--- src/rtl/lvt_pkg.sv ---
// Shared defaults and helpers for the LVT multiported hash memory front end.
package lvt_pkg;

    localparam int LVT_P           = 4;
    localparam int LVT_DATA_WIDTH  = 32;
    localparam int LVT_INDEX_WIDTH = 8;
    localparam int LVT_PORT_W      = $clog2(LVT_P);

    typedef logic [LVT_PORT_W-1:0] port_idx_t;

    // Position of port k in the round-robin order that starts at ptr; 0 is the highest priority.
    function automatic int prio_rank(input int k, input int ptr, input int p);
        return (k - ptr + p) % p;
    endfunction

endpackage

--- src/rtl/lvt_rd_delay_line.sv ---
// P-wide valid shift register: a read enable entering here reappears RD_LAT cycles later.
module lvt_rd_delay_line #(
    parameter int P      = 4,
    parameter int RD_LAT = 2
) (
    input  logic         clk,
    input  logic         reset,
    input  logic [P-1:0] din,
    output logic [P-1:0] dout
);

    logic [RD_LAT:1][P-1:0] vld_pipe;

    // Async clear drops every in-flight read so nothing surfaces after reset release.
    always_ff @(posedge clk or negedge reset) begin
        if (!reset) begin
            vld_pipe <= '0;
        end else begin
            vld_pipe[1] <= din;
            for (int s = 2; s <= RD_LAT; s++) begin
                vld_pipe[s] <= vld_pipe[s-1];
            end
        end
    end

    assign dout = vld_pipe[RD_LAT];

endmodule

--- src/rtl/lvt_port_scheduler.sv ---
// Round-robin hazard scheduler for the P-port LVT memory: grants non-conflicting requests,
// registers them into the port registers and tracks read latency for rsp_valid.
module lvt_port_scheduler
    import lvt_pkg::*;
#(
    parameter int P           = LVT_P,
    parameter int DATA_WIDTH  = LVT_DATA_WIDTH,
    parameter int INDEX_WIDTH = LVT_INDEX_WIDTH,
    parameter int RD_LAT      = 2,
    parameter int CNT_WIDTH   = 16
) (
    input  logic                     clk,
    input  logic                     reset,
    input  logic [P-1:0]             req_valid,
    input  logic [P-1:0]             req_we,
    input  logic [P*INDEX_WIDTH-1:0] req_addr,
    input  logic [P*DATA_WIDTH-1:0]  req_wdata,
    output logic [P-1:0]             req_ready,
    output logic [P-1:0]             mem_wen,
    output logic [P-1:0]             mem_ren,
    output logic [P*INDEX_WIDTH-1:0] mem_addr,
    output logic [P*DATA_WIDTH-1:0]  mem_wdata,
    input  logic [P*DATA_WIDTH-1:0]  mem_rdata,
    output logic [P-1:0]             rsp_valid,
    output logic [P*DATA_WIDTH-1:0]  rsp_data,
    output logic [$clog2(P)-1:0]     rr_ptr,
    output logic [CNT_WIDTH-1:0]     conflict_cnt
);

    localparam int PW = $clog2(P);

    logic [P-1:0][INDEX_WIDTH-1:0] addr_v, addr_q;
    logic [P-1:0][DATA_WIDTH-1:0]  wdata_v, wdata_q;
    logic [P-1:0][P-1:0]           clash;
    logic [P-1:0]                  deny, grant;
    logic                          any_deny;

    assign addr_v  = req_addr;
    assign wdata_v = req_wdata;

    // clash[i][j]: j would block i if j ranked higher (same index, at least one write).
    for (genvar i = 0; i < P; i++) begin : g_row
        for (genvar j = 0; j < P; j++) begin : g_col
            if (i == j) begin : g_self
                assign clash[i][j] = 1'b0;
            end else begin : g_pair
                assign clash[i][j] = req_valid[i] & req_valid[j] &
                                     (addr_v[i] == addr_v[j]) & (req_we[i] | req_we[j]);
            end
        end
    end

    // Denial looks at every valid higher-priority request, granted or not.
    always_comb begin
        deny = '0;
        for (int i = 0; i < P; i++) begin
            for (int j = 0; j < P; j++) begin
                if (clash[i][j] &&
                    prio_rank(j, int'(rr_ptr), P) < prio_rank(i, int'(rr_ptr), P)) begin
                    deny[i] = 1'b1;
                end
            end
        end
    end

    assign grant     = req_valid & ~deny;
    assign req_ready = grant;
    assign any_deny  = |deny;

    // Ungranted ports keep their last addr/wdata so the memory ports see stable values.
    always_ff @(posedge clk or negedge reset) begin
        if (!reset) begin
            mem_wen <= '0;
            mem_ren <= '0;
            addr_q  <= '0;
            wdata_q <= '0;
        end else begin
            mem_wen <= grant & req_we;
            mem_ren <= grant & ~req_we;
            for (int i = 0; i < P; i++) begin
                if (grant[i]) begin
                    addr_q[i]  <= addr_v[i];
                    wdata_q[i] <= wdata_v[i];
                end
            end
        end
    end

    assign mem_addr  = addr_q;
    assign mem_wdata = wdata_q;

    // Rotating on any denial bounds a held request's wait to P cycles.
    always_ff @(posedge clk or negedge reset) begin
        if (!reset) begin
            rr_ptr       <= '0;
            conflict_cnt <= '0;
        end else if (any_deny) begin
            rr_ptr <= (rr_ptr == PW'(P - 1)) ? '0 : rr_ptr + 1'b1;
            if (conflict_cnt != '1) begin
                conflict_cnt <= conflict_cnt + 1'b1;
            end
        end
    end

    lvt_rd_delay_line #(
        .P      (P),
        .RD_LAT (RD_LAT)
    ) u_rd_delay (
        .clk   (clk),
        .reset (reset),
        .din   (mem_ren),
        .dout  (rsp_valid)
    );

    assign rsp_data = mem_rdata;

endmodule

--- config.mk ---
export PLATFORM = asap7
export DESIGN_NAME = lvt_port_scheduler
export DESIGN_NICKNAME = d
export VERILOG_FILES = /design/src/rtl/lvt_pkg.sv /design/src/rtl/lvt_rd_delay_line.sv /design/src/rtl/lvt_port_scheduler.sv
export SDC_FILE = /design/constraint.sdc
export NUM_CORES = 1
export LEC_CHECK = 0
export ABC_AREA = 1
export BUFFER_PORTS_ARGS = -buffer_cell BUFx2_ASAP7_75t_R
export CAP_MARGIN = 20
export CORE_MARGIN = 1.5
export CORE_UTILIZATION = 41
export CORNER = TC
export DETAILED_ROUTE_END_ITERATION = 10
export HOLD_SLACK_MARGIN = 12.0
export PLACE_DENSITY = 0.73
export REMOVE_ABC_BUFFERS = 1
export SLEW_MARGIN = 20
export SYNTH_ARGS = -nofsm -noshare
export SYNTH_HDL_FRONTEND = slang
export SYNTH_HIERARCHICAL = 1
export SYNTH_MINIMUM_KEEP_SIZE = 0
export SYNTH_SLANG_ARGS = --single-unit
--- constraint.sdc ---
# times in ps, capacitances in fF
create_clock -name clk -period 1000 [get_ports clk]
set_input_delay 150 -clock clk [delete_from_list [all_inputs] [get_ports clk]]
set_output_delay 150 -clock clk [all_outputs]
set_load 2 [all_outputs]
==> flow_metrics.tcl, run 1 <==
set metrics [dict create \
    firstDrtPassIters 4 \
    crit_type "input port to output pin" \
    fp.dieW_um 22.5 \
    grt_start_max_net_pins 122 \
    vias 11761 \
    synth_cell_types 26 \
    synth_area_um2 156 \
    ant_nets 0 \
    slowest_stage "NOR2x2" \
    synthCells 1162 \
    worstPathMaxFanout 45 \
    grt_pass1_wl_um 8780 \
    crit_chain "BUFx2, BUFx3, NAND2x1, NOR2x1, NAND3x1, NOR2x1, NAND3x1, NAND2x1, NOR2x2, NAND2x1, INVx1, BUFx2" \
    holdWs_ps 43.3 \
    worstPathArrival_ps 548 \
    hpwl_um 5740 \
    design_area_um2 188 \
    period_minus_slack_ps 698 \
    cp.required_ps 850 \
    hold_path_end "u_rd_delay/vld_pipe[3]" \
    p_leak_nw 123 \
    placed_cell_area_um2 182 \
    status "completed" \
    clk_latency_ps 91 \
    holdPathStages 1 \
    drv_slew 0 \
    tightest_slew_ps 226 \
    r2r-end "mem_addr[9]" \
    report.power.total_w 0.000528 \
    rsz0062_at_grt "false" \
    postCtsSetupRepairBufs 0 \
    cts_max_level 4 \
    clock_path_buffers 2 \
    yosysWarnings 33 \
    finalSetupViolations 0 \
    nFillCells 1968 \
    fin_crit_sh_pct 69.8 \
    r2r_cells 9 \
    first_iter_violations 290 \
    coreArea_um2 373 \
    die-area_um2 506 \
    routed_wl_um 6700 \
    skew_ps 6.58 \
    globalRouteOverflowTotal 0 \
    clock_sinks 194 \
    synth_top_area_share_pct 47.2 \
    syn-mean-instance-area_um2 0.134 \
    clk_pin_slew_ps 21 \
    synth-seq-cells 194 \
    cts_resized 0 \
    ctsHoldBuffers 0 \
    final_core_util_pct 50.4 \
    seq_area_frac_synth_pct 47.2 \
    critical_path.endpoint_type "output pin" \
    drc 0 \
    rr_startpoint "rr_ptr[1]" \
    start_kind "input port" \
    synth.area.top_cells "DFFASRHQNx1 (47%), AND3x1 (9.4%), AO21x1 (9.0%), BUFx2 (8.5%), INVx1 (5.6%)" \
    peakVddDrop_v 0.00144 \
    die_h_um 22.5 \
    report.final.hold_viol_count 0 \
    max_freq_mhz 1430 \
    place_congestion 0.753 \
    rows 71 \
    ioPinCount 620 \
    grt_pass1_vias 10681 \
    holdCritPathClass "flip-flop to flip-flop" \
    antenna_cells 0 \
    grt_usage_pct 15.6 \
    fin_setup_tns_ps 0 \
    drive_gt1_share_pct 32.5 \
    fin_nets 1859 \
    drv_cap 0 \
    area_delta_synth_final_pct 20.7 \
    crit_top_cell "NAND2x1" \
    wire_per_inst_um 3.90 \
    r2r_slack_ps 506 \
    place.port_buffers 363 \
    viasPerCell 6.85 \
    power_density_nw_per_um2 2810 \
    synth_top_cell_by_area "DFFASRHQNx1" \
    cts_root_buf "BUFx4" \
    hold_start "mem_ren[3]" \
    numCtsBuffers 17 \
    cts_tree "built" \
    slowest_delay_ps 67 \
    slew-limit-headroom_pct 29.5 \
    initial_core_util_pct 41.8 \
]
## registers in the layout, summed over array words and instances, names as in the netlist
| signal | flops |
|---|---|
| mem_ren | 4 |
| rr_ptr | 2 |
| conflict_cnt | 16 |
| mem_wdata | 128 |
| u_rd_delay/vld_pipe | 4 |
| mem_addr | 32 |
| mem_wen | 4 |
| u_rd_delay/dout | 4 |
## power by group
| group | internal (W) | switching [W] | leakage, nW |
|---|---|---|---|
| clock | 0.0000916 | 0.0000921 | 7.51 |
| combinational | 0.0000611 | 0.0000772 | 82.9 |
| sequential | 0.000196 | 0.00000930 | 33.0 |
| total | 0.000349 | 0.000179 | 123 |
## cell families after synthesis
family                 count (synthesis)  synth area share, %
XOR/XNOR                              66                 6.81
AO/OA/AOI/OAI                        190                 11.2
buffers and inverters                404                 15.4
AND/OR/NAND/NOR                      306                 19.3
flip-flops                           194                 47.2
other                                  2               0.0562
## per-layer routing
layer  vias up  track usage, %  wire length [um]
M7           -               0                 0
M4         491            22.9              1910
M5          52            20.4              1470
M1        4082               -                 -
M3         913            17.0              1730
M6           6            3.55               170
M2        6217            19.8              1410
## through the flow
stage,std cells,setup slack [ps]
3_3_place_gp,1682,337
2_1_floorplan,1165,285
4_1_cts,1714,327
6_report,1716,302
3_5_place_dp,1682,330
5_1_grt,1716,296
## how the worst max path moves through the flow
stage | slack (ps) | start | endpoint
final | 302 | req_valid[0] | req_ready[1]
after global routing | 296 | req_valid[0] | req_ready[1]
after CTS | 327 | req_valid[0] | req_ready[1]
after detailed placement | 330 | req_valid[0] | req_ready[1]
after global placement | 337 | req_valid[0] | req_ready[1]
after floorplan | 285 | req_addr[7] | req_ready[0]
## synthesized netlist by cell type (all sizes together)
| library cell | count |
|---|---|
| AND2 | 3 |
| AND3 | 167 |
| AND4 | 1 |
| AO21 | 160 |
| AOI21 | 8 |
| BUF | 189 |
| DFFASRHQN | 194 |
| INV | 215 |
| NAND2 | 59 |
| NAND3 | 18 |
| NOR2 | 45 |
| NOR3 | 10 |
| OAI21 | 22 |
| OR3 | 3 |
| TIEHI | 2 |
| XNOR2 | 33 |
| XOR2 | 33 |
## layout make-up
| class | count | area (um^2) | area share (%) |
|---|---|---|---|
| Clock buffer | 21 | 4.13 | 2.20 |
| Clock inverter | 11 | 1.55 | 0.822 |
| Inverter | 215 | 9.78 | 5.21 |
| Multi-Input combinational cell | 562 | 58.1 | 30.9 |
| Sequential cell | 194 | 73.5 | 39.1 |
| Tap cell | 142 | 4.14 | 2.20 |
| Tie cell | 194 | 8.49 | 4.51 |
| Timing Repair Buffer | 377 | 28.3 | 15.0 |
## critical path, delay by kind of cell
kind          cells  cell delay (ps)
buf+inv           4              103
simple gates      8              246
## cells in the final DEF (no fill, tap or decap), types with 9 or more instances in the layout
| cell type | synthesis | layout |
|---|---|---|
| BUFx2 | 182 | 362 |
| INVx1 | 198 | 198 |
| DFFASRHQNx1 | 194 | 194 |
| TIEHIx1 | 2 | 194 |
| AND3x1 | 167 | 167 |
| AO21x1 | 160 | 160 |
| NAND2x1 | 47 | 47 |
| NOR2x1 | 42 | 42 |
| XOR2x2 | 33 | 33 |
| XNOR2x2 | 32 | 32 |
| OAI21x1 | 22 | 22 |
| BUFx10 | 0 | 19 |
| NAND3x1 | 17 | 17 |
| NAND2x2 | 12 | 12 |
| BUFx3 | 2 | 11 |
| INVx3 | 9 | 10 |
| NOR3x1 | 9 | 9 |
No activity file was read; power rests on OpenSTA's default activity.
==> inputs of run 2 (changes only) <==
Settings changed: ABC_AREA 1 to 0, PLACE_DENSITY 0.73 to 0.74.
Clock period 1000 ps to 720 ps, I/O delays scaled along.
==> flow_metrics.tcl, run 2 <==
set metrics [dict create \
    globalRouteOverflowTotal 0 \
    drive_gt1_share_pct 35.5 \
    synth-seq-cells 194 \
    firstDrtPassIters 4 \
    vias 10692 \
    fin_crit_sh_pct 75.1 \
    endpoint "req_ready[3]" \
    synth_top_cell_by_area "DFFASRHQNx1" \
    critical_path.endpoint_type "output pin" \
    worstSetupStartpoint "req_addr[17]" \
    grt_usage_pct 16.2 \
    rsz0062_at_grt "false" \
    antenna_cells 0 \
    clk_latency_ps 90 \
    layout_setup_ws_ps 179 \
    r2r_slack_ps 272 \
    finalSetupViolations 0 \
    drv_cap 0 \
    r2r_cells 8 \
    place_ws_ps 183 \
    coreArea_um2 349 \
    post-synth-top-count-cell "INVx1" \
    syn-mean-instance-area_um2 0.136 \
    slew-limit-headroom_pct 38.4 \
    place.port_buffers 363 \
    numCtsBuffers 17 \
    synthCells 1063 \
    grt_start_max_net_pins 116 \
    period_minus_slack_ps 541 \
    place_congestion 0.725 \
    die_h_um 21.8 \
    synth_top_area_share_pct 51.0 \
    cts_root_buf "BUFx4" \
    synth_cell_types 31 \
    clk_pin_slew_ps 23 \
    wire_per_inst_um 4.01 \
    seq_area_frac_synth_pct 51.0 \
    power_density_nw_per_um2 4060 \
    area_delta_synth_final_pct 22.9 \
    mostFrequentLayoutCell "BUFx2" \
    cp.required_ps 612 \
    hpwl_um 5670 \
    max_freq_mhz 1850 \
    grt_pass1_vias 9753 \
    worstPathArrival_ps 433 \
    clock_sinks 194 \
    report.final.hold_viol_count 0 \
    ioPinCount 620 \
    largest_reg_flops 128 \
    die-area_um2 473 \
    drv_slew 0 \
    m3_length_um 1600 \
    design_area_um2 177 \
    clock_path_buffers 2 \
    viasPerCell 6.60 \
    ant_nets 0 \
    worstPathMaxFanout 42 \
    drc 0 \
    p_leak_nw 119 \
    fin_setup_tns_ps 0 \
    grt_pass1_wl_um 8440 \
    first_iter_violations 241 \
    synthTopCellsByCount "INVx1 (203), DFFASRHQNx1 (194), BUFx2 (177)" \
    final_core_util_pct 50.8 \
    report.power.total_w 0.000719 \
    placed_cell_area_um2 171 \
    cts_max_level 4 \
    skew_ps 6.94 \
    r2r-end "conflict_cnt[12]" \
    nFillCells 1883 \
    tightest_slew_ps 197 \
    m2_length_um 1230 \
    fin_nets 1768 \
    initial_core_util_pct 41.3 \
    async_flop_share_pct 100 \
    start_kind "input port" \
    synth.area.top_cells "DFFASRHQNx1 (51%), AO21x1 (9.7%), BUFx2 (8.9%), INVx1 (6.2%), AND3x1 (5.9%)" \
    peakVddDrop_v 0.00177 \
    synth_area_um2 144 \
    routed_wl_um 6510 \
    rr_startpoint "conflict_cnt[1]" \
    holdCritPathClass "input port to async pin" \
    wl_m4_um 1890 \
    yosysWarnings 33 \
    cts_resized 0 \
    rows 69 \
    crit_type "input port to output pin" \
    fp.dieW_um 21.8 \
    cts_tree "built" \
    synthFlopType "DFFASRHQNx1" \
    layout_common_cells "BUFx2 (366), INVx1 (203), DFFASRHQNx1 (194), TIEHIx1 (194), AO21x1 (160)" \
    status "completed" \
]
[run 2: cell types whose count changed after synthesis, moves of 11 or more]
| cell | previous run | this run |
|---|---|---|
| NAND2x1 | 47 | 7 |
| XNOR2x1 | 1 | 12 |
| NAND2x2 | 12 | 0 |
| XOR2x2 | 33 | 12 |
| NAND3x1 | 17 | 0 |
| AND4x1 | 0 | 11 |
| AND3x1 | 167 | 98 |
| OAI21x1 | 22 | 3 |
| AND2x2 | 3 | 45 |
[run 2: logic make-up after synthesis]
group | count (synthesis) | share of synthesized area (%)
xor+xnor | 59 | 6.68
other cells | 2 | 0.0607
buf+inv | 390 | 15.6
compound gates | 188 | 12.3
flops | 194 | 51.0
simple gates | 230 | 14.3
[run 2: cell type report]
cell class                 instances  area [um^2]  share of cell area [%]
sequential                       194         73.5                    41.5
multi-input combinational        477         48.0                    27.1
timing repair buffer             375         28.4                    16.0
inverter                         211         9.46                    5.34
tie                              194         8.49                    4.79
clock buffer                      24         4.37                    2.47
tap                              138         4.02                    2.27
clock inverter                     8         1.01                   0.568
[run 2: repair_timing]
item,in CTS,in global routing
hold buffers,0,1
setup buffers,0,0
endpoints found under the hold margin,0,9
[run 2: critical path, cell delays in order]
cell and delay [ps]:
BUFx2 24, XNOR2x2 32, AND4x1 31, AND3x1 36, AO31x2 30, AO21x1 26, OR2x2 83, INVx1 28
BUFx2 30
[run 2: how the worst min path moves through the flow]
stage | start | to | slack (ps)
CTS | req_wdata[98] | mem_wdata[98] | 35
finish | reset | mem_wdata[26] | 32
global route | reset | mem_wdata[49] | 27
detailed placement | mem_ren[2] | u_rd_delay/vld_pipe[2] | 49
floorplan | u_rd_delay/vld_pipe[0] | u_rd_delay/dout[0] | 51
global placement | mem_ren[2] | u_rd_delay/vld_pipe[2] | 49
[run 2: report_power, final]
part	switching, W	total, W	internal [W]
combinational	0.0000913	0.000172	0.0000809
clock	0.000123	0.000252	0.000130
sequential	0.0000146	0.000295	0.000280
total	0.000229	0.000719	0.000491
[run 2: routing by layer]
metal	share of wire (%)	track usage, %	vias to the layer above
M1	-	-	3776
M2	19	18.6	5497
M3	25	16.7	909
M4	29	24.3	468
M5	24	23.4	24
M6	1.8	2.68	18
M7	1.2	1.68	-
[run 2: through the flow]
| step | hold slack [ps] | std cells |
|---|---|---|
| final | 32.1 | 1621 |
| after global routing | 27.0 | 1621 |
| after CTS | 34.9 | 1618 |
| after detailed placement | 49.4 | 1586 |
| after global placement | 49.2 | 1586 |
| after floorplan | 51.4 | 1076 |
==> inputs of run 3 (changes only) <==
Clock period 720 ps to 550 ps, I/O delays scaled along.
==> flow_metrics.tcl, run 3 (same netlist as run 2, synthesis figures left out) <==
set metrics [dict create \
    p_leak_nw 123 \
    cts_root_buf "BUFx4" \
    peakVddDrop_v 0.00199 \
    crit_chain "OR4x1, OR2x2, OR4x1, OR5x1, OR5x1, AND5x1, AND3x1, XNOR2x1" \
    fp.dieW_um 21.8 \
    fin_crit_sh_pct 80.4 \
    hpwl_um 5740 \
    grt_pass1_vias 10303 \
    drc 0 \
    drv_cap 0 \
    power_density_nw_per_um2 5160 \
    fin_nets 1839 \
    numCtsBuffers 17 \
    cts_resized 0 \
    combPwrFrac_pct 24.8 \
    vias 11200 \
    clock_path_buffers 2 \
    worstPathArrival_ps 509 \
    clock_sinks 194 \
    grt_start_max_net_pins 91 \
    largest_reg_flops 128 \
    antenna_cells 0 \
    finalSetupViolations 0 \
    use_m3_pct 18.0 \
    mostFrequentLayoutCell "BUFx2" \
    coreArea_um2 349 \
    area_delta_synth_final_pct 26.9 \
    max_freq_mhz 2260 \
    placed_cell_area_um2 171 \
    globalRouteOverflowTotal 0 \
    grt_use_m2_pct 19.9 \
    stdcell_count 1692 \
    slew-limit-headroom_pct 54.1 \
    place_congestion 0.716 \
    grt_usage_pct 16.6 \
    first_iter_violations 215 \
    tightest_slew_ps 147 \
    rows 69 \
    dp.cells 1590 \
    status "completed" \
    place.port_buffers 363 \
    period_minus_slack_ps 442 \
    report.final.hold_viol_count 0 \
    firstDrtPassIters 4 \
    die_h_um 21.8 \
    wire_per_inst_um 3.92 \
    skew_ps 6.17 \
    cp.required_ps 617 \
    start_kind "flip-flop" \
    grt-busiest-layer "M4" \
    critical_path.endpoint_type "flip-flop" \
    clk_pin_slew_ps 19 \
    clk_latency_ps 89 \
    design_area_um2 183 \
    initial_core_util_pct 41.3 \
    slowest_delay_ps 84 \
    holdCritPathClass "input port to flip-flop" \
    slowest_stage "OR5x1" \
    drv_slew 0 \
    power.share.sequential_pct 40.9 \
    report.power.total_w 0.000944 \
    cts_tree "built" \
    ant_nets 0 \
    internal_power_w 0.000629 \
    grt_pass1_wl_um 8720 \
    cts_max_level 4 \
    crit_type "flip-flop to flip-flop" \
    p_sw_w 0.000315 \
    rsz0062_at_grt "false" \
    swShare_pct 33.4 \
    use_m4_pct 24.3 \
    holdWs_ps 20.7 \
    die-area_um2 473 \
    viasPerCell 6.62 \
    drive_gt1_share_pct 38.4 \
    clkPwrFrac_pct 34.3 \
    layout_common_cells "BUFx2 (431), INVx1 (203), DFFASRHQNx1 (194), TIEHIx1 (194), AO21x1 (160)" \
    routed_wl_um 6630 \
    worstPathMaxFanout 13 \
    ioPinCount 620 \
]
==> run 3: cell count changes in the layout (fill, tap and decap cells not counted), sizes merged <==
| cell | delta |
|---|---|
| CKINVDC | +5 |
| BUF | +65 |
| INV | +1 |
==> run 3: final timing paths <==
path | start | slack [ps] | end | cells past startpoint
worst max-delay path | conflict_cnt[1] | 108 | conflict_cnt[13] | 8
worst min-delay path | req_valid[1] | 21 | mem_wen[1] | 2
worst max register to register | conflict_cnt[1] | 108 | conflict_cnt[13] | 8
worst min register to register | mem_ren[0] | 44 | u_rd_delay/vld_pipe[0] | 1
max in group asynchronous | reset | 348 | mem_wen[1] | 5
min in group asynchronous | reset | 32 | mem_wdata[54] | 3
==> run 3: layout make-up <==
cell class | instances | area [um^2]
Multi-Input combinational cell | 477 | 48.0
Fill cell | 1809 | 166
Timing Repair Buffer | 446 | 33.2
Clock inverter | 14 | 2.71
Inverter | 211 | 9.46
Tap cell | 138 | 4.02
Sequential cell | 194 | 73.5
Clock buffer | 18 | 3.57
Tie cell | 194 | 8.49
==> run 3: worst max-delay path: cells and delay by family, from the launching register on <==
kind	cells	cell delay, ps
simple gates	7	328
flops	1	77
xor+xnor	1	14
==> run 3: what timing repair did <==
action / 4_1_cts / 5_1_grt
endpoints found under the hold margin: 71 / 9
setup buffers: 0 / 0
hold buffers: 64 / 5
==> run 3: power groups by stage <==
| stage | clock network [W] | logic [W] | registers, W |
|---|---|---|---|
| after floorplan | 0 | 0.000129 | 0.000391 |
| final | 0.000324 | 0.000234 | 0.000386 |
| after global routing | 0.000339 | 0.000246 | 0.000387 |
| after detailed placement | 0 | 0.000224 | 0.000394 |
| after CTS | 0.000327 | 0.000232 | 0.000386 |
| after global placement | 0 | 0.000222 | 0.000393 |
==> run 3: metrics by stage <==
stage | setup TNS (ps) | worst slack [ps] | util, %
2_1_floorplan | -35.9 | -27.5 | -
6_report | 0 | 108 | 52.4
3_3_place_gp | 0 | 103 | 49.1
3_5_place_dp | 0 | 97.5 | 49.1
5_1_grt | 0 | 95.4 | 52.4
4_1_cts | 0 | 110 | 52.2
==> run 3: metal layers <==
metal | wire length (um) | part of all wire, % | vias to the layer above
M1 | - | - | 3925
M2 | 1290 | 19 | 5820
M3 | 1720 | 26 | 947
M4 | 1870 | 28 | 458
M5 | 1560 | 23 | 36
M6 | 125 | 1.9 | 14
M7 | 79 | 1.2 | -
